`config.mk`:
```
export PLATFORM = ihp-sg13g2
export DESIGN_NAME = conv_core_seq
export DESIGN_NICKNAME = d
export VERILOG_FILES = /design/src/rtl/conv_core_seq.sv
export SDC_FILE = /design/constraint.sdc
export NUM_CORES = 1
export LEC_CHECK = 0
export BUFFER_PORTS_ARGS = -buffer_cell sg13g2_buf_2
export CORE_MARGIN = 17
export CORE_UTILIZATION = 50
export CTS_CLUSTER_SIZE = 5
export DETAILED_ROUTE_END_ITERATION = 7
export GPL_TIMING_DRIVEN = 0
export PLACE_DENSITY = 0.84
export SYNTH_ARGS = -nofsm -noshare
export SYNTH_HDL_FRONTEND = slang
export SYNTH_SLANG_ARGS = --single-unit
```
`constraint.sdc`:
```
create_clock -name clk -period 1.1 [get_ports clk]
set_input_delay 0.11 -clock clk [delete_from_list [all_inputs] [get_ports clk]]
set_output_delay 0.11 -clock clk [all_outputs]
set_load 0.05 [all_outputs]
```
`src/rtl/conv_core_seq.sv`:
```
`default_nettype none
// ============================================================================
// Module   : conv_core_seq
// Purpose  : Sequencer for one band of a convolution core. For every output
//            position p it streams K weight columns and K image columns into
//            the core's buffers (LOAD), waits for the core to signal
//            completion (RUN), then reports the finished position (NEXT).
//            A watchdog aborts the band if the core never finishes.
// Ports    : clk, rst           - clock, synchronous active-high reset
//            start              - one-cycle band request (accepted in IDLE only)
//            busy/done/err      - band status (err is sticky until next start)
//            w_rd_en/w_addr     - weight memory read port
//            img_rd_en/img_addr - image memory read port
//            weight_buffer_en/weight_en, input_buffer_en/input_en
//                               - core buffer write window / column strobes
//            one_conv_done      - core "convolution finished" level
//            conv_valid/conv_idx- per-position completion pulse and index
// Revision : 1.0 - initial release
// ============================================================================
module conv_core_seq #(
  parameter int N       = 16,
  parameter int S       = 2,
  parameter int K       = 3,
  parameter int OUT_W   = 8,
  parameter int TIMEOUT = 1024
) (
  input  logic                          clk,
  input  logic                          rst,
  input  logic                          start,
  output logic                          busy,
  output logic                          done,
  output logic                          err,
  output logic                          w_rd_en,
  output logic [$clog2(K)-1:0]          w_addr,
  output logic                          img_rd_en,
  output logic [$clog2(OUT_W*S+K)-1:0]  img_addr,
  output logic                          weight_buffer_en,
  output logic                          weight_en,
  output logic                          input_buffer_en,
  output logic                          input_en,
  input  logic                          one_conv_done,
  output logic                          conv_valid,
  output logic [$clog2(OUT_W)-1:0]      conv_idx
);

  localparam int WA_W = $clog2(K);
  localparam int IA_W = $clog2(OUT_W*S+K);
  localparam int PW   = $clog2(OUT_W);
  localparam int CW   = $clog2(K+1);
  localparam int TW   = $clog2(TIMEOUT);

  localparam logic [CW-1:0] C_LAST = CW'(K);
  localparam logic [PW-1:0] P_LAST = PW'(OUT_W-1);
  localparam logic [TW-1:0] T_LAST = TW'(TIMEOUT-1);

  // N is the data width of the memories feeding the core; this block only
  // sequences them, so N matters solely as a sanity bound.
  if (N < 1 || S < 1 || K < 2 || OUT_W < 2 || TIMEOUT < 2) begin : g_param_check
    $error("conv_core_seq: unsupported parameter set");
  end

  typedef enum logic [1:0] {
    IDLE = 2'd0,
    LOAD = 2'd1,
    RUN  = 2'd2,
    NEXT = 2'd3
  } state_e;

  state_e            state_q, state_d;
  logic [PW-1:0]     p_q, p_d;
  logic [CW-1:0]     c_q, c_d;
  logic [TW-1:0]     cnt_q, cnt_d;
  logic              ocd_q;
  logic              err_q, err_d;
  logic              busy_q, busy_d;
  logic              done_q, done_d;
  logic              cv_q, cv_d;
  logic [PW-1:0]     cidx_q, cidx_d;
  logic              rd_q, rd_d;
  logic              wr_q, wr_d;
  logic              buf_q, buf_d;
  logic [WA_W-1:0]   waddr_q, waddr_d;
  logic [IA_W-1:0]   iaddr_q, iaddr_d;
  logic              ocd_rise;

  // Only a fresh 0->1 transition counts: a level left over from the previous
  // position (or raised during LOAD) is already captured in ocd_q on RUN entry.
  assign ocd_rise = one_conv_done & ~ocd_q;

  always_comb begin
    state_d = state_q;
    p_d     = p_q;
    c_d     = c_q;
    cnt_d   = cnt_q;
    err_d   = err_q;

    case (state_q)
      IDLE: begin
        if (start) begin
          err_d   = 1'b0;
          p_d     = '0;
          c_d     = '0;
          state_d = LOAD;
        end
      end
      LOAD: begin
        if (c_q == C_LAST) begin
          c_d     = '0;
          cnt_d   = '0;
          state_d = RUN;
        end else begin
          c_d = c_q + 1'b1;
        end
      end
      RUN: begin
        if (ocd_rise) begin
          state_d = NEXT;
        end else if (cnt_q == T_LAST) begin
          err_d   = 1'b1;
          state_d = IDLE;
        end else begin
          cnt_d = cnt_q + 1'b1;
        end
      end
      NEXT: begin
        if (p_q == P_LAST) begin
          state_d = IDLE;
        end else begin
          p_d     = p_q + 1'b1;
          c_d     = '0;
          state_d = LOAD;
        end
      end
      default: state_d = IDLE;
    endcase

    // Outputs are decoded from the next state so that, once registered, they
    // line up with the cycle in which the FSM actually sits in that state.
    // Reads lead writes by one cycle to cover the memory read latency.
    buf_d   = (state_d == LOAD);
    rd_d    = (state_d == LOAD) && (c_d != C_LAST);
    wr_d    = (state_d == LOAD) && (c_d != '0);
    waddr_d = rd_d ? WA_W'(c_d) : '0;
    iaddr_d = rd_d ? (IA_W'(p_d) * IA_W'(S) + IA_W'(c_d)) : '0;

    // busy drops in the same cycle done or err appears.
    busy_d  = (state_d == LOAD) || (state_d == RUN) ||
              ((state_d == NEXT) && (p_d != P_LAST));
    cv_d    = (state_d == NEXT);
    done_d  = (state_d == NEXT) && (p_d == P_LAST);
    cidx_d  = (state_d == NEXT) ? p_d : cidx_q;
  end

  always_ff @(posedge clk) begin
    if (rst) begin
      state_q <= IDLE;
      p_q     <= '0;
      c_q     <= '0;
      cnt_q   <= '0;
      ocd_q   <= 1'b0;
      err_q   <= 1'b0;
      busy_q  <= 1'b0;
      done_q  <= 1'b0;
      cv_q    <= 1'b0;
      cidx_q  <= '0;
      rd_q    <= 1'b0;
      wr_q    <= 1'b0;
      buf_q   <= 1'b0;
      waddr_q <= '0;
      iaddr_q <= '0;
    end else begin
      state_q <= state_d;
      p_q     <= p_d;
      c_q     <= c_d;
      cnt_q   <= cnt_d;
      ocd_q   <= one_conv_done;
      err_q   <= err_d;
      busy_q  <= busy_d;
      done_q  <= done_d;
      cv_q    <= cv_d;
      cidx_q  <= cidx_d;
      rd_q    <= rd_d;
      wr_q    <= wr_d;
      buf_q   <= buf_d;
      waddr_q <= waddr_d;
      iaddr_q <= iaddr_d;
    end
  end

  assign busy             = busy_q;
  assign done             = done_q;
  assign err              = err_q;
  assign w_rd_en          = rd_q;
  assign img_rd_en        = rd_q;
  assign w_addr           = waddr_q;
  assign img_addr         = iaddr_q;
  assign weight_buffer_en = buf_q;
  assign input_buffer_en  = buf_q;
  assign weight_en        = wr_q;
  assign input_en         = wr_q;
  assign conv_valid       = cv_q;
  assign conv_idx         = cidx_q;

endmodule
`default_nettype wire

```
`ihp-sg13g2_excerpts/config.mk`:
```
# Some lines of ihp-sg13g2/config.mk
# A value set with ?= is a default, which the design's own settings replace.
export DONT_USE_CELLS += \
sg13g2_lgcp_1 \
sg13g2_sighold \
sg13g2_slgcp_1 \
sg13g2_dfrbp_2
export IO_PLACER_V ?= Metal2
export IO_PLACER_H ?= Metal3
export MIN_ROUTING_LAYER    ?= Metal2
export MAX_ROUTING_LAYER    ?= Metal5
```
`ihp-sg13g2_excerpts/tech.lef`:
```
# Some lines of ihp-sg13g2/lef/sg13g2_tech.lef
LAYER Metal1
  TYPE ROUTING ;
  DIRECTION HORIZONTAL ;
  PITCH 0.42 ;
  WIDTH 0.16 ;
END Metal1
LAYER Metal2
  TYPE ROUTING ;
  DIRECTION VERTICAL ;
  PITCH 0.48 ;
  WIDTH 0.20 ;
END Metal2
LAYER Metal3
  TYPE ROUTING ;
  DIRECTION HORIZONTAL ;
  PITCH 0.42 ;
  WIDTH 0.20 ;
END Metal3
LAYER Metal4
  TYPE ROUTING ;
  DIRECTION VERTICAL ;
  PITCH 0.48 ;
  WIDTH 0.20 ;
END Metal4
LAYER Metal5
  TYPE ROUTING ;
  DIRECTION HORIZONTAL ;
  PITCH 0.42 ;
  WIDTH 0.20 ;
END Metal5
# Some lines of ihp-sg13g2/lef/sg13g2_stdcell.lef
SITE CoreSite
  CLASS CORE ;
  SIZE 0.48 BY 3.78 ;
END CoreSite
```
`ihp-sg13g2_excerpts/setRC.tcl`:
```
# Some lines of ihp-sg13g2/setRC.tcl
# kohm/um and pF/um, for estimates until the routed wires are extracted.
set_layer_rc -layer Metal2 -resistance 2.53519E-03 -capacitance 1.69121E-04
set_layer_rc -layer Metal3 -resistance 1.54329E-03 -capacitance 1.82832E-04
set_layer_rc -layer Metal4 -resistance 6.31424E-04 -capacitance 1.66454E-04
set_layer_rc -layer Metal5 -resistance 6.84051E-04 -capacitance 8.57431E-05
set_wire_rc -signal -resistance 2.07259E-03 -capacitance 1.73072E-04
set_wire_rc -clock -resistance 2.48603E-03 -capacitance 1.44812E-04
```
`ihp-sg13g2_excerpts/cells.lib`:
```
/* Parts of the Liberty data used for synthesis and timing (excerpt, values as in the source). It
   holds, for a selection of cell families, the type with the most instances after synthesis (run
   1). It also covers part of the worst setup path after synthesis (run 1). Delay tables are given
   for some arcs of that path, cut to the rows and columns near its slews and loads. Further tables
   are examples, with their first few index points only. Everything else is left out. */
/* ihp-sg13g2/lib/sg13g2_stdcell_typ_1p20V_25C.lib */
library (sg13g2_stdcell_typ_1p20V_25C) {
  delay_model : table_lookup;
  capacitive_load_unit (1,pf);
  leakage_power_unit : "1pW";
  time_unit : "1ns";
  voltage_unit : "1V";
  nom_temperature : 25;
  nom_voltage : 1.2;
  operating_conditions (sg13g2_stdcell_typ_1p20V_25C) {
    process : 1;
    temperature : 25;
    voltage : 1.2;
  }
  power_lut_template (POWER_7x7ds1) {
    variable_1 : input_transition_time;
    variable_2 : total_output_net_capacitance;
  }
  lu_table_template (TIMING_DELAY_7x7ds1) {
    variable_1 : input_net_transition;
    variable_2 : total_output_net_capacitance;
  }
  power_lut_template (passive_POWER_7x1ds1) {
    variable_1 : input_transition_time;
  }
  cell (sg13g2_a21oi_1) {
    area : 9.072;
    cell_leakage_power : 114.477;
    pin (Y) {
      direction : "output";
      function : "!((A1*A2)+B1)";
      internal_power () {
        related_pin : "B1";
        rise_power (POWER_7x7ds1) {
          index_1 ("0.0186, 0.0966, 0.174");
          index_2 ("0.001, 0.0234, 0.039");
          values ( \
            "0.00220478, 0.00264468, 0.0026041", \
            "0.00214634, 0.00240001, 0.00244723", \
            "0.00229774, 0.00232475, 0.00238325" \
          );
        }
      }
    }
    pin (A1) {
      direction : "input";
      capacitance : 0.00301392;
    }
    pin (A2) {
      direction : "input";
      capacitance : 0.00304949;
    }
    pin (B1) {
      direction : "input";
      capacitance : 0.00287829;
    }
  }
  cell (sg13g2_and4_1) {
    area : 14.5152;
    pin (X) {
      direction : "output";
      function : "(A*B*C*D)";
      timing () {
        related_pin : "B";
        timing_sense : positive_unate;
        timing_type : combinational;
        cell_rise (TIMING_DELAY_7x7ds1) {
          index_1 ("0.0186, 0.0966");
          index_2 ("0.001, 0.0234, 0.039");
          values ( \
            "0.127583, 0.210797, 0.255763", \
            "0.157046, 0.240545, 0.285983" \
          );
        }
      }
    }
    pin (A) {
      direction : "input";
      capacitance : 0.00236977;
    }
    pin (B) {
      direction : "input";
      capacitance : 0.00249579;
    }
    pin (C) {
      direction : "input";
      capacitance : 0.00249119;
    }
    pin (D) {
      direction : "input";
      capacitance : 0.00249915;
    }
  }
  cell (sg13g2_dfrbpq_1) {
    area : 48.9888;
    cell_leakage_power : 510.516;
    pin (Q) {
      direction : "output";
      function : "IQ";
      timing () {
        related_pin : "CLK";
        timing_sense : non_unate;
        timing_type : rising_edge;
        cell_rise (TIMING_DELAY_7x7ds1) {
          index_1 ("0.0186, 0.0966");
          index_2 ("0.001, 0.0234, 0.039");
          values ( \
            "0.156312, 0.221556, 0.264872", \
            "0.193883, 0.259702, 0.303134" \
          );
        }
      }
    }
    pin (CLK) {
      direction : "input";
      capacitance : 0.00276968;
      internal_power () {
        rise_power (passive_POWER_7x1ds1) {
          index_1 ("0.0186, 0.0966");
          values ( \
            "0.0110468, 0.0106605" \
          );
        }
      }
    }
    pin (D) {
      direction : "input";
      capacitance : 0.00141962;
    }
    pin (RESET_B) {
      direction : "input";
      capacitance : 0.00508666;
    }
    ff (IQ,IQN) {
      clear : "RESET_B'";
      clocked_on : "CLK";
      next_state : "D";
    }
  }
  cell (sg13g2_nand2_1) {
    area : 7.2576;
    cell_leakage_power : 81.2456;
    pin (Y) {
      direction : "output";
      function : "!(A*B)";
    }
    pin (A) {
      direction : "input";
      capacitance : 0.00288593;
    }
    pin (B) {
      direction : "input";
      capacitance : 0.00297812;
    }
  }
  cell (sg13g2_nand3_1) {
    area : 9.072;
    pin (Y) {
      direction : "output";
      function : "!(A*B*C)";
      timing () {
        related_pin : "C";
        timing_sense : negative_unate;
        timing_type : combinational;
        cell_fall (TIMING_DELAY_7x7ds1) {
          index_1 ("0.0966, 0.174, 0.3294");
          index_2 ("0.001, 0.0234");
          values ( \
            "0.0828929, 0.223763", \
            "0.099889, 0.250183", \
            "0.123249, 0.295429" \
          );
        }
      }
    }
    pin (A) {
      direction : "input";
      capacitance : 0.00287977;
    }
    pin (B) {
      direction : "input";
      capacitance : 0.00300949;
    }
    pin (C) {
      direction : "input";
      capacitance : 0.00297917;
    }
  }
  cell (sg13g2_nand4_1) {
    area : 10.8864;
    pin (Y) {
      direction : "output";
      function : "!(A*B*C*D)";
      timing () {
        related_pin : "D";
        timing_sense : negative_unate;
        timing_type : combinational;
        cell_fall (TIMING_DELAY_7x7ds1) {
          index_1 ("0.0186, 0.0966, 0.174");
          index_2 ("0.001, 0.0234, 0.039");
          values ( \
            "0.0829563, 0.26089, 0.383439", \
            "0.108794, 0.289985, 0.412895", \
            "0.1265, 0.313436, 0.436884" \
          );
        }
      }
    }
    pin (A) {
      direction : "input";
      capacitance : 0.00287103;
    }
    pin (B) {
      direction : "input";
      capacitance : 0.00301034;
    }
    pin (C) {
      direction : "input";
      capacitance : 0.00302907;
    }
    pin (D) {
      direction : "input";
      capacitance : 0.00299934;
    }
  }
  cell (sg13g2_nor2_1) {
    area : 7.2576;
    cell_leakage_power : 82.9235;
    pin (Y) {
      direction : "output";
      function : "!(A+B)";
    }
    pin (A) {
      direction : "input";
      capacitance : 0.00304068;
    }
    pin (B) {
      direction : "input";
      capacitance : 0.00291906;
    }
  }
  cell (sg13g2_nor2b_1) {
    area : 9.072;
    pin (Y) {
      direction : "output";
      function : "!(A+!B_N)";
      timing () {
        related_pin : "B_N";
        timing_sense : positive_unate;
        timing_type : combinational;
        cell_fall (TIMING_DELAY_7x7ds1) {
          index_1 ("0.0186, 0.0966, 0.174");
          index_2 ("0.001, 0.0234");
          values ( \
            "0.0589287, 0.112919", \
            "0.0923238, 0.147495", \
            "0.113054, 0.169206" \
          );
        }
      }
    }
    pin (A) {
      direction : "input";
      capacitance : 0.00292348;
    }
    pin (B_N) {
      direction : "input";
      capacitance : 0.00226593;
    }
  }
  cell (sg13g2_o21ai_1) {
    area : 9.072;
    cell_leakage_power : 126.64;
    pin (Y) {
      direction : "output";
      function : "!((A1+A2)*B1)";
      timing () {
        related_pin : "A2";
        timing_sense : negative_unate;
        timing_type : combinational;
        cell_rise (TIMING_DELAY_7x7ds1) {
          index_1 ("0.174, 0.3294");
          index_2 ("0.001, 0.0234");
          values ( \
            "0.108542, 0.286795", \
            "0.138326, 0.351492" \
          );
        }
      }
    }
    pin (A1) {
      direction : "input";
      capacitance : 0.00337155;
    }
    pin (A2) {
      direction : "input";
      capacitance : 0.0033406;
    }
    pin (B1) {
      direction : "input";
      capacitance : 0.00320963;
    }
  }
}
```
# The excerpt's cells in the synthesized netlist (run 1)
[synth_cell_usage] cell_type="dfrbpq_1" n=34 total_area_um2=1665.6
[synth_cell_usage] cell_type="nand2_1" n=22 total_area_um2=159.7
[synth_cell_usage] cell_type="a21oi_1" n=21 total_area_um2=190.5
[synth_cell_usage] cell_type="o21ai_1" n=15 total_area_um2=136.1
[synth_cell_usage] cell_type="nor2_1" n=13 total_area_um2=94.3
[synth_cell_usage] cell_type="nand3_1" n=10 total_area_um2=90.7
[synth_cell_usage] cell_type="nor2b_1" n=8 total_area_um2=72.6
[synth_cell_usage] cell_type="nand4_1" n=5 total_area_um2=54.4
[synth_cell_usage] cell_type="and4_1" n=2 total_area_um2=29.0
[synth_cell_usage] cell_type="types not in the excerpt (24)" n=72 total_area_um2=716.5
[synth_cell_usage] cell_type="total" n=202 total_area_um2=3209.4

# Slew, load and delay along the worst setup path after synthesis (run 1)
# Ideal clock, no wire load.
[synth_launch] path_type="flip-flop to flip-flop" launch_clk_at_ns=0.0000
[synth_arcs] cell_type="dfrbpq_1" arc="CLK -> Q" edges="rise -> rise" input_slew_ns=0.0000 load_cap_pF=0.0173 arc_delay_ns=0.1948
[synth_arcs] cell_type="and4_1" arc="B -> X" edges="rise -> rise" input_slew_ns=0.0798 load_cap_pF=0.0088 arc_delay_ns=0.1798
[synth_arcs] cell_type="nand4_1" arc="D -> Y" edges="rise -> fall" input_slew_ns=0.0614 load_cap_pF=0.0146 arc_delay_ns=0.2061
[synth_arcs] cell_type="o21ai_1" arc="A2 -> Y" edges="fall -> rise" input_slew_ns=0.1960 load_cap_pF=0.0062 arc_delay_ns=0.1552
[synth_arcs] cell_type="nand3_1" arc="C -> Y" edges="rise -> fall" input_slew_ns=0.1223 load_cap_pF=0.0022 arc_delay_ns=0.0965
[synth_arcs] cell_type="nor2b_1" arc="B_N -> Y" edges="fall -> fall" input_slew_ns=0.0545 load_cap_pF=0.0014 arc_delay_ns=0.0753
[synth_path_end] arrival_ns=0.9077 required_ns=0.9806 path_slack_ns=0.0729

==> run summary, run 1 <==
Cell with the largest stage delay on the worst path: dfrbpq_2. For this block, the via count after detailed routing is 1913. Dividing the detail-routed via count by the number of cells gives 5.90. The clock passes through at most 2 buffers. 0 antenna diodes ended up in the layout. Sequential cells burn 67.9% of the power. The via count of the first global-routing pass is 1725. The share of post-route cells with drive strength above 1 works out to 26.5%. The tools report the pre-CTS worst setup slack as -210 ps.

Measured against the total synthesized area, the mux share comes to 0.565%. The clock network accounts for 24.0% of the total power. The data arrival time of the critical path came out at 1210 ps.

TritonCTS built the clock tree. The pre-antenna-repair detailed-routing pass consisted of 4 iterations. The library cell used as clock root buffer is buf_4.

Entering global routing, the biggest net connects 9 pins. After floorplanning, the core was divided into 20 placement rows. Relative to the synthesized area, the layout overhead comes to 39.2%.

For the clock latency of the later-clocked register in the worst-skew pair, the log shows 220 ps. The register clock-pin slew on the reported worst setup and hold paths is 40 ps, and the length of routed Metal4 wiring is 710 µm. For the sequential cell area, the log shows 1690 µm². The yosys synthesis warning count is 1, and the H-tree depth is 3. The core utilization of the finished layout came out at 74.2%. The setup slack after layout is -11.0 ps. The run gives 0 as the number of pins with negative max-slew slack in the final report.

STA classifies the critical path startpoint as a flip-flop. The combinational group share of total power was 8.1%; the static power due to leakage was 129 nW. The most used flip-flop cell after synthesis is dfrbpq_1.

The final reports fail on negative setup slack. Across the VDD grid, the largest voltage drop is 4600 µV. The synthesized netlist occupies a cell area of 3210 µm². At the end of routability-driven placement, the weighted congestion stood at 0.454. Hold repair after CTS inserted 0 buffers. After global routing the overflow that remains totals 0. Traced cell by cell, the critical path runs through and4_1 > nand4_1 > buf_4 > o21ai_1 > nand3_1 > nor2b_2. Summing the areas of all compound-gate instances in the mapped netlist gives 14.7% of the synthesized area. By area, the combinational part of the netlist is dominated by simple AND/OR/NAND/NOR gates.

The synthesized design contains 34 register bits. Setup repair after global routing could not meet its margin everywhere. The run gives 0 as the number of failing hold endpoints at the final stage. From bottom edge to top edge, the die measures 114 µm. The placed standard-cell area came out at 3720 µm². Overall power consumption after layout is estimated at 0.00252 W. The logs give 324 for the total number of nets in the final design and 4470 µm² for the post-layout instance area. The share of synthesized area in the top cell type comes to 51.9%.

The run gives 33 as the count of cell types in the netlist. The required time of the critical path is 1200 ps. For this block, wires on Metal2 add up to 3270 µm. The clock sink count is 34, and the mean instance size in the synthesized netlist is 15.9 µm². The number of clock buffers added by TritonCTS is 9.

Power spread over the standard cell area amounts to 564 nW/µm². The net switching share of the total power was 17.0%. Initial antenna violation count: 0. The min-delay analysis places its worst path in the category input port to flip-flop. The commonest cells after synthesis are dfrbpq_1 (34), nand2_1 (22), a21oi_1 (21), o21ai_1 (15), nor2_1 (13). In this run the horizontal extent of the chip is 114 µm. Kind of end point of the critical path: a flip-flop.

The initial cell density of the core was 53.3%. Dividing the detail-routed wire length by the instance count gives 21.4 µm. Setup violations remaining at the end of the flow were counted as 2. The layout has 258 filler cells. Count of nets left with antenna violations after detail routing: 0. For the sequential element share of the synthesized area, the log shows 51.9%. The cell with the most instances after synthesis was dfrbpq_1.

The worst path uses 101% of the clock period. The fmax was 0.900 GHz; the cell count after synthesis was 202. The post-synthesis share of cell area spent on and, or, nand and nor gates was 26.3%; the max-cap check violation count was 0. The net switching power figure was 0.000427 W; the delay of the slowest cell on the worst path was 200 ps.

Summed over all layers, the routed wires come to 6930 µm. The pin slew with the least headroom to its limit came out at 210 ps. By startpoint and endpoint, the worst setup path is classified as flip-flop to flip-flop. The run gives 1450 µm² as the combined area of the multi-input logic cells. Once detailed placement completed, the half-perimeter wirelength came to 4270 µm. The floorplan step defined a die boundary enclosing 13000 µm². In the detailed route, the total length drawn on Metal3 is 2950 µm. Internal power: 0.00209 W. Peak fanout along the critical path: 5.

Top cell type by total area after synthesis: dfrbpq_1. The logs give 173 for the count of routing violations after the opening detailed-route iteration and 0 for the number of max-fanout violations in the final report. The worst path in the final design needs a cycle of 1110 ps, including I/O delays and setup. The topmost layer with routed signal wires is Metal4. Yosys attributes the largest share of cell area to dfrbpq_1 (52%), a21oi_1 (5.9%), nand2_1 (5.0%).

The run gives 6020 µm² as the placeable core region. The total negative slack is -15.3 ps, and the worst max-slew margin expressed relative to the limit is 91.6%. The number of tap instances came out at 0. The clock arrives with 4.07 ps of skew.

The residual DRC count is 0. The synthesized netlist devotes 0.452% of its cell area to XOR and XNOR gates. The global-route total usage across every layer is 6.78%, and the I/O pin total is 24. The first global-routing pass estimated 9660 µm of wire. The count of buffers added on input and output ports is 23.

The flow ran to the end, but the final reports show violations.
worst max-delay path, delay by kind of cell (launching register included):
kind / cells / cell delay [ps]
AO/OA/AOI/OAI: 1 / 120
buffers and inverters: 1 / 120
flip-flops: 1 / 200
AND/OR/NAND/NOR: 4 / 550
cell families (layout without fill, tap and decap cells):
kind of cell	after synthesis	after routing
compound gates	48	48
xor+xnor	1	1
buf+inv	24	113
flops	34	34
mux	1	1
other cells	1	34
simple gates	93	93
sequential cells by signal (all words and copies together), names as in the netlist, 2 cells and up:
name      cells
c_q           2
p_q           3
img_addr      4
state_q       2
cnt_q        10
conv_idx      3
w_addr        2
area by class of cell:
cell class | count | share of cell area [%]
Tie cell | 34 | 5.52
Buffer | 12 | 3.25
Clock buffer | 9 | 2.92
Timing Repair Buffer | 74 | 15.7
Multi-Input combinational cell | 143 | 32.4
Inverter | 12 | 1.62
Sequential cell | 34 | 37.9
Clock inverter | 6 | 0.731
through the flow:
| step | std cells | hold slack, ps |
|---|---|---|
| after floorplan | 235 | 200 |
| after global placement | 258 | 278 |
| after detailed placement | 267 | 282 |
| after CTS | 299 | 41.8 |
| after global routing | 324 | 34.9 |
| final | 324 | 54.1 |
placed cells by master, fill, tap and decap left out, drive strengths merged:
master | synthesis | routed
inv | 12 | 18
a22oi | 6 | 6
buf | 12 | 95
nor2 | 13 | 13
or2 | 2 | 2
o21ai | 15 | 15
and3 | 2 | 2
nand4 | 5 | 5
or4 | 4 | 4
nand2 | 22 | 22
and4 | 2 | 2
a21o | 4 | 4
xnor2 | 1 | 1
dfrbpq | 34 | 34
a21oi | 21 | 21
nor4 | 4 | 4
nand3 | 10 | 10
tiehi | 1 | 34
and2 | 6 | 6
or3 | 1 | 1
nand2b | 7 | 7
a221oi | 2 | 2
nor2b | 9 | 9
mux2 | 1 | 1
nor3 | 6 | 6
power by group through the flow:
stage          combinational [W]  sequential, W  clock, W
6_report                0.000205        0.00171  0.000604
5_1_grt                 0.000219        0.00171  0.000688
4_1_cts                 0.000172        0.00171  0.000627
3_5_place_dp            0.000159        0.00173         0
3_3_place_gp            0.000153        0.00172         0
2_1_floorplan          0.0000901        0.00175         0
what timing repair did:
action | CTS | global route
endpoints found under the setup margin | 21 | 18
pin swaps | 9 | 20
setup buffers | 17 | 29
resized for setup | 20 | 33
routing by layer:
| layer | vias up | track usage, % |
|---|---|---|
| Metal1 | 934 | - |
| Metal2 | 863 | 17.3 |
| Metal3 | 116 | 10.5 |
| Metal4 | 0 | 0.148 |
| Metal5 | - | 0 |
final timing paths:
path | startpoint | endpoint | slack, ps | depth (start not counted)
setup / recovery | cnt_q[2] | busy | -10 | 6
hold / removal | one_conv_done | ocd_q | 50 | 2
setup reg to reg | cnt_q[2] | busy | -10 | 6
hold reg to reg | cnt_q[8] | cnt_q[8] | 300 | 1
Power figures use the tool's default switching activity.
==> run 2, diff against run 1 <==
--- a/config.mk
+++ b/config.mk
@@ -12,6 +12,7 @@
 export DETAILED_ROUTE_END_ITERATION = 7
 export GPL_TIMING_DRIVEN = 0
 export PLACE_DENSITY = 0.84
+export SKIP_CTS_REPAIR_TIMING = 1
 export SYNTH_ARGS = -nofsm -noshare
 export SYNTH_HDL_FRONTEND = slang
 export SYNTH_SLANG_ARGS = --single-unit
==> constraint.sdc (replaced) <==
create_clock -name clk -period 1.1 [get_ports clk]
set_input_delay 0.055 -clock clk [delete_from_list [all_inputs] [get_ports clk]]
set_output_delay 0.055 -clock clk [all_outputs]
set_load 0.05 [all_outputs]
==> run 2 against run 1 <==
The run still ends with negative setup slack unresolved. Via count grew 5.5%. Core utilization grew 0.96 points. Cell area grew 1.3%. Largest power group unchanged. Power grew 0.78%. Final cell count grew 3.4%. Hold slack gained 43 ps. Non-clock buffer count grew 11. Sequential share of layout area shrank 0.61 points.
==> run summary, run 2 (synthesis gave the netlist of run 1 again) <==
The run finished, with violations left. The final reports fail on negative setup slack. The core utilization of the finished layout is 75.1% (+0.96 points), and the required time of the critical path is 1190 ps (about the same).

The data arrival time of the critical path was 1370 ps (+160 ps). The number of detailed-routing iterations run before antenna repair is 4 (unchanged), and the final cycle utilization of the critical path is 116% (+15 points). The diode insertion count for antenna repair was 0 (unchanged); the wire length per cell after detailed routing was 22.7 µm (+6.0%).

Number of tap instances: 0 (unchanged). The placeable core region is 6020 µm² (unchanged), and the fmax is 0.784 GHz (-13%). The number of cells on the worst hold path works out to 3 (+1).

Capture point of the worst reg-to-reg path: cnt_q[3]. The peak fanout along the critical path is 4 (-1), and the number of max-fanout violations in the final report is 0 (unchanged). The register clock-pin slew on the reported worst setup and hold paths came out at 40 ps (about the same). For the row count, the log shows 20 (unchanged). TritonCTS built the clock tree. Last weighted congestion value of the routability-driven placer: 0.454 (unchanged).

The final clock skew was 6.55 ps (+2.49 ps). The number of flip-flops in the largest register was 10 (unchanged); the internal reg-to-reg setup slack was -180 ps (-160 ps). The tools report the setup slack after layout as -175 ps (-164 ps). Y dimension of the die: 114 µm (unchanged). For the count of nets left with antenna violations after detail routing, the log shows 0 (unchanged). Setup repair after global routing could not meet its margin everywhere. The residual DRC count is 0 (unchanged), and the number of buffers inserted by port buffering is 23 (unchanged). For the number of filler cells placed in the layout, the log shows 246 (-4.7%). The run gives 53.3% (unchanged) as the initial cell density of the core. The routed via count divided by cell count was 6.03 (+2.1%). The count of routing violations after the opening detailed-route iteration is 144 (-17%).

In the layout the commonest cells are buf_1 (60), tiehi (34), buf_2 (27). The run gives 0 (unchanged) as the number of pins with negative max-slew slack in the final report. The pin count of the biggest net entering global routing is 9 (unchanged). The register containing the most flip-flops in the final layout was cnt_q. The wire length of the first global-routing pass was 9240 µm (-4.3%).

The worst hold path begins at rst. The minimum clock period after layout works out to 1280 ps (+164 ps). The estimated wirelength of the detail-placed design is 4270 µm (unchanged), and the pin slew with the least headroom to its limit is 208 ps (-2.63 ps).

The critical path goes through buf_1 > nand3_1 > buf_1 > buf_1 > buf_1 > buf_1 > buf_2 > or4_2 > o21ai_1. For the H-tree depth, the log shows 3 (unchanged). The root buffer cell chosen for the clock tree is buf_4.

The tools report the die area as 13000 µm² (unchanged). The minimum hold slack is 97.3 ps (+43.2 ps), and the relative area change from synthesis to final layout is 41.0%. The number of failing hold endpoints at the final stage was 0 (unchanged).

The total number of nets in the final design is 335 (+3.4%), and the delay of the slowest cell on the worst path is 230 ps (+30 ps). The run gives 0 (unchanged) as the aggregate global routing overflow. The sequential cell area is 1690 µm² (-0.32%), and the worst-case vdd ir drop is 9070 µV (+97%).

The die extent in x works out to 114 µm (unchanged). The logs give 1440 µm² (-0.50%) for the combined area of the multi-input logic cells and 126 nW (-2.1%) for the static power due to leakage. The I/O pin total is 24 (unchanged). The run gives 34 (unchanged) as the clock sink count. The endpoint of the worst hold path was done. The total number of vias was 2019 (+5.5%).

The worst setup path is launched from a flip-flop. The clock latency of the later-clocked register in the worst-skew pair is 220 ps (about the same). In this run the critical register-to-register path is launched from cnt_q[0]. Share of post-route cells with drive strength above 1: 23.9% (-2.7 points).

The max-cap check violation count is 0 (unchanged). The number of cells on the worst reg-to-reg path is 9 (+3), and the worst max-slew margin expressed relative to the limit is 91.7% (+0.10 points). The tools report the kind of end point of the critical path as a flip-flop. The tools report the CTS buffer count as 9 (unchanged). Cell repeated most along the worst path: buf_1. The tools report the initial antenna violation count as 0 (unchanged). Commonest non-fill, non-tap cell in the layout: buf_1. Via count of the first global-routing pass: 1654 (-4.1%). The power density of the placed cells works out to 561 nW/µm² (-0.52%). The worst min-delay path category is input port to flip-flop. The cell with the largest stage delay on the worst path is or4_2.

The number of buffers between clock root and the deepest sink is 2 (unchanged), and the wire length after detailed routing is 7590 µm (+9.6%). Final setup violation count: 12 (+10). The global-route total usage across every layer came out at 6.48% (-0.30 points). The critical path in this run is classified as flip-flop to flip-flop.
==> run 2: changes by cell type in the layout (fill, tap and decap cells not counted), moves of 2 or more <==
cell / change
buf_1: +12
dfrbpq_1: +3
dfrbpq_2: -3
nor3_1: -2
nor3_2: +2
nor4_1: +2
nor4_2: -2
==> run 2: worst max path at each step <==
stage	startpoint	to	slack, ps	depth (start not counted)
after floorplan	cnt_q[1]	busy	70	5
after CTS	cnt_q[1]	cnt_q[6]	-220	7
after global placement	cnt_q[1]	busy	-90	5
final	cnt_q[0]	cnt_q[3]	-180	9
after global routing	cnt_q[0]	cnt_q[3]	-230	9
after detailed placement	cnt_q[1]	cnt_q[6]	-210	7
==> run 2: area by class of cell <==
| type | instances | share of cell area, % |
|---|---|---|
| inverter | 12 | 1.60 |
| clock inverter | 6 | 0.722 |
| buffer | 12 | 3.01 |
| sequential | 34 | 37.2 |
| tie | 34 | 5.45 |
| timing repair buffer | 85 | 17.2 |
| clock buffer | 9 | 2.89 |
| multi-input combinational | 143 | 31.8 |
==> run 2: through the flow <==
stage	total power, W	area [µm²]	cells	setup slack (ps)	TNS, ps
after floorplan	0.00184	3450	235	72.9	0
after CTS	0.00249	3890	282	-224	-2550
after global routing	0.00263	4530	335	-230	-2120
after detailed placement	0.00188	3720	267	-210	-2270
final	0.00254	4530	335	-175	-835
after global placement	0.00188	3660	258	-88.1	-403
==> run 2: power by group <==
group / internal (W) / total (W) / switching, W
clock: 0.000316 / 0.000618 / 0.000302
combinational: 0.0000821 / 0.000212 / 0.000130
sequential: 0.00170 / 0.00171 / 0.00000957
==> run 2: per-layer routing <==
| metal | GRT usage (%) | routed length (µm) | up-vias |
|---|---|---|---|
| Metal1 | - | - | 956 |
| Metal2 | 16.4 | 3520 | 914 |
| Metal3 | 10.2 | 3080 | 143 |
| Metal4 | 0.148 | 959 | 6 |
| Metal5 | 0 | 33 | - |
==> run 2: critical path, delay by kind of cell (launching register included) <==
family          cells  cell delay, ps
compound gates      1              40
buf+inv             6             500
flops               1             200
simple gates        2             380
==> run 3, diff against run 2 <==
--- a/config.mk
+++ b/config.mk
@@ -12,6 +12,7 @@
 export DETAILED_ROUTE_END_ITERATION = 7
 export GPL_TIMING_DRIVEN = 0
 export PLACE_DENSITY = 0.84
+export SETUP_SLACK_MARGIN = 0.3
 export SKIP_CTS_REPAIR_TIMING = 1
 export SYNTH_ARGS = -nofsm -noshare
 export SYNTH_HDL_FRONTEND = slang
==> run 3 against run 2 <==
The run now ends clean. Sequential power about the same. Non-clock buffer count down 25. Register-to-register slack better by 180 ps.
==> run summary, run 3 (synthesis gave the netlist of run 1 again) <==
The flow ran to the end, and the final reports show no timing, DRC or antenna violations. The minimum clock period after layout was 1100 ps (-177 ps); the count of routing violations after the opening detailed-route iteration was 147 (+2.1%). The run gives 0 (-12) as the final setup violation count. For the diode insertion count for antenna repair, the log shows 0 (unchanged). The logs give 3820 µm² (+2.5%) for the placed standard-cell area and 3 (unchanged) for the H-tree depth. The max-cap check violation count was 0 (unchanged).

The pin count of the biggest net entering global routing was 9 (unchanged). For the wire length after detailed routing, the log shows 6650 µm (-12%). Global-route total usage across every layer: 6.57% (+0.081 points). Die area: 13000 µm² (unchanged). Final cycle utilization of the critical path: 99.8% (-16 points). The count of nets left with antenna violations after detail routing is 0 (unchanged).

The CTS buffer count was 9 (unchanged); the combined area of the multi-input logic cells was 1500 µm² (+4.2%). Worst setup path category: flip-flop to flip-flop. The min-delay analysis places its worst path in the category input port to flip-flop. The worst setup path is captured at a flip-flop.

The data arrival time of the critical path was 1190 ps (-180 ps); the clock sink count was 34 (unchanged). The tools report the number of max-fanout violations in the final report as 0 (unchanged). The y dimension of the die is 114 µm (unchanged), and the total number of nets in the final design is 310 (-7.5%). The post-layout instance area was 4520 µm² (-0.16%). The run gives 0 (unchanged) as the initial antenna violation count.

The top cell types in the final layout, fill and taps aside, are tiehi (34), buf_1 (31), buf_2 (27). The total power of the final layout is 0.00254 W (about the same), and the peak fanout along the critical path is 8 (+4). The register clock-pin slew on the reported worst setup and hold paths works out to 40 ps (about the same). The initial cell density of the core was 53.3% (unchanged); the length of routed Metal4 wiring was 615 µm (-36%). For the estimated wirelength of the detail-placed design, the log shows 4400 µm (+3.0%). The worst max-slew margin expressed relative to the limit was 92.9% (+1.2 points); the row count was 20 (unchanged). The static power due to leakage is 130 nW (+2.5%).

The commonest non-fill, non-tap cell in the layout is tiehi. The logs give 2 (unchanged) for the number of buffers between clock root and the deepest sink and 0 (unchanged) for the residual DRC count. The wire length per cell after detailed routing was 21.4 µm (-5.7%); the clock latency of the later-clocked register in the worst-skew pair was 220 ps (about the same). The tree is rooted in a buf_4.

Number of cells on the worst hold path: 4 (+1). TritonCTS built the clock tree. Number of detailed-routing iterations run before antenna repair: 4 (unchanged). The routed via count divided by cell count was 5.70 (-5.5%). The power density of the placed cells was 562 nW/µm² (+0.13%); the aggregate global routing overflow was 0 (unchanged). For the total number of vias, the log shows 1772 (-12%). The required time of the critical path is 1200 ps (about the same), and the number of cells on the worst reg-to-reg path is 8 (-1). The number of filler cells placed in the layout is 244 (-0.81%), and the number of pins with negative max-slew slack in the final report is 0 (unchanged). The wire length on Metal3 is 2650 µm (-14%).

The number of flip-flops in the largest register is 10 (unchanged). The pin slew with the least headroom to its limit is 179 ps (-29.0 ps). The number of tap instances came out at 0 (unchanged). For the number of failing hold endpoints at the final stage, the log shows 0 (unchanged).

The run gives 3340 µm (-4.9%) as the wire length on Metal2. The logs give 24 (unchanged) for the I/O pin total and 9280 µm (+0.39%) for the wire length of the first global-routing pass. The via count of the first global-routing pass was 1588 (-4.0%); the die extent in x was 114 µm (unchanged). The tools report the kind of start point of the critical path as a flip-flop. The number of buffers inserted by port buffering came out at 23 (unchanged). The core utilization of the finished layout is 75.0% (-0.12 points), and the final clock skew is 7.22 ps (+0.663 ps). The placeable core region is 6020 µm² (unchanged). The worst-case vdd ir drop was 4720 µV (-48%).

The share of post-route cells with drive strength above 1 came out at 32.5% (+8.6 points). The last weighted congestion value of the routability-driven placer was 0.454 (-0.13%); the fmax was 0.911 GHz (+16%). The register containing the most flip-flops in the final layout was cnt_q. The sequential cell area is 1690 µm² (+0.32%), and the relative area change from synthesis to final layout is 40.8%.

Setup repair after global routing could not meet its margin everywhere.
run 3: area by class of cell:
cell class	count	area share (%)
inverter	12	1.77
tie	34	5.46
multi-input combinational	143	33.2
buffer	12	3.21
clock inverter	6	0.723
clock buffer	10	3.05
sequential	34	37.4
timing repair buffer	60	15.1
run 3: layer usage:
layer | GRT usage (%) | vias up | part of all wire [%]
Metal1 | - | 911 | -
Metal5 | 0 | - | 0.51
Metal2 | 17.3 | 743 | 50
Metal4 | 0.111 | 5 | 9.3
Metal3 | 9.75 | 113 | 40
run 3: metrics by stage:
step | setup WS (ps) | setup TNS (ps) | std cells | hold slack, ps
final | 2.18 | 0 | 311 | 79.6
after global routing | -73.6 | -673 | 311 | 67.8
after detailed placement | -176 | -1310 | 267 | 226
after global placement | -35.5 | -35.5 | 258 | 222
after floorplan | 119 | 0 | 235 | 145
after CTS | -198 | -1620 | 283 | -14.2
run 3: critical path, cell delays in order, from the launching register on:
cell and delay, ps:
dfrbpq_2 210, buf_8 90, buf_16 70, nor2b_2 60
a21oi_1 70, a21oi_2 100, nand3_1 180, buf_2 150
a21oi_2 60
run 3: final timing paths:
kind	from	to	slack [ps]
max	state_q[0]	img_addr[2]	2
min	rst	cnt_q[7]	80
max reg2reg	state_q[0]	img_addr[2]	2
min reg2reg	conv_idx[1]	conv_idx[1]	300
run 3: power by group:
group	internal, W	switching [W]
clock	0.000326	0.000289
sequential	0.00170	0.00000946
combinational	0.0000836	0.000129
total	0.00211	0.000428
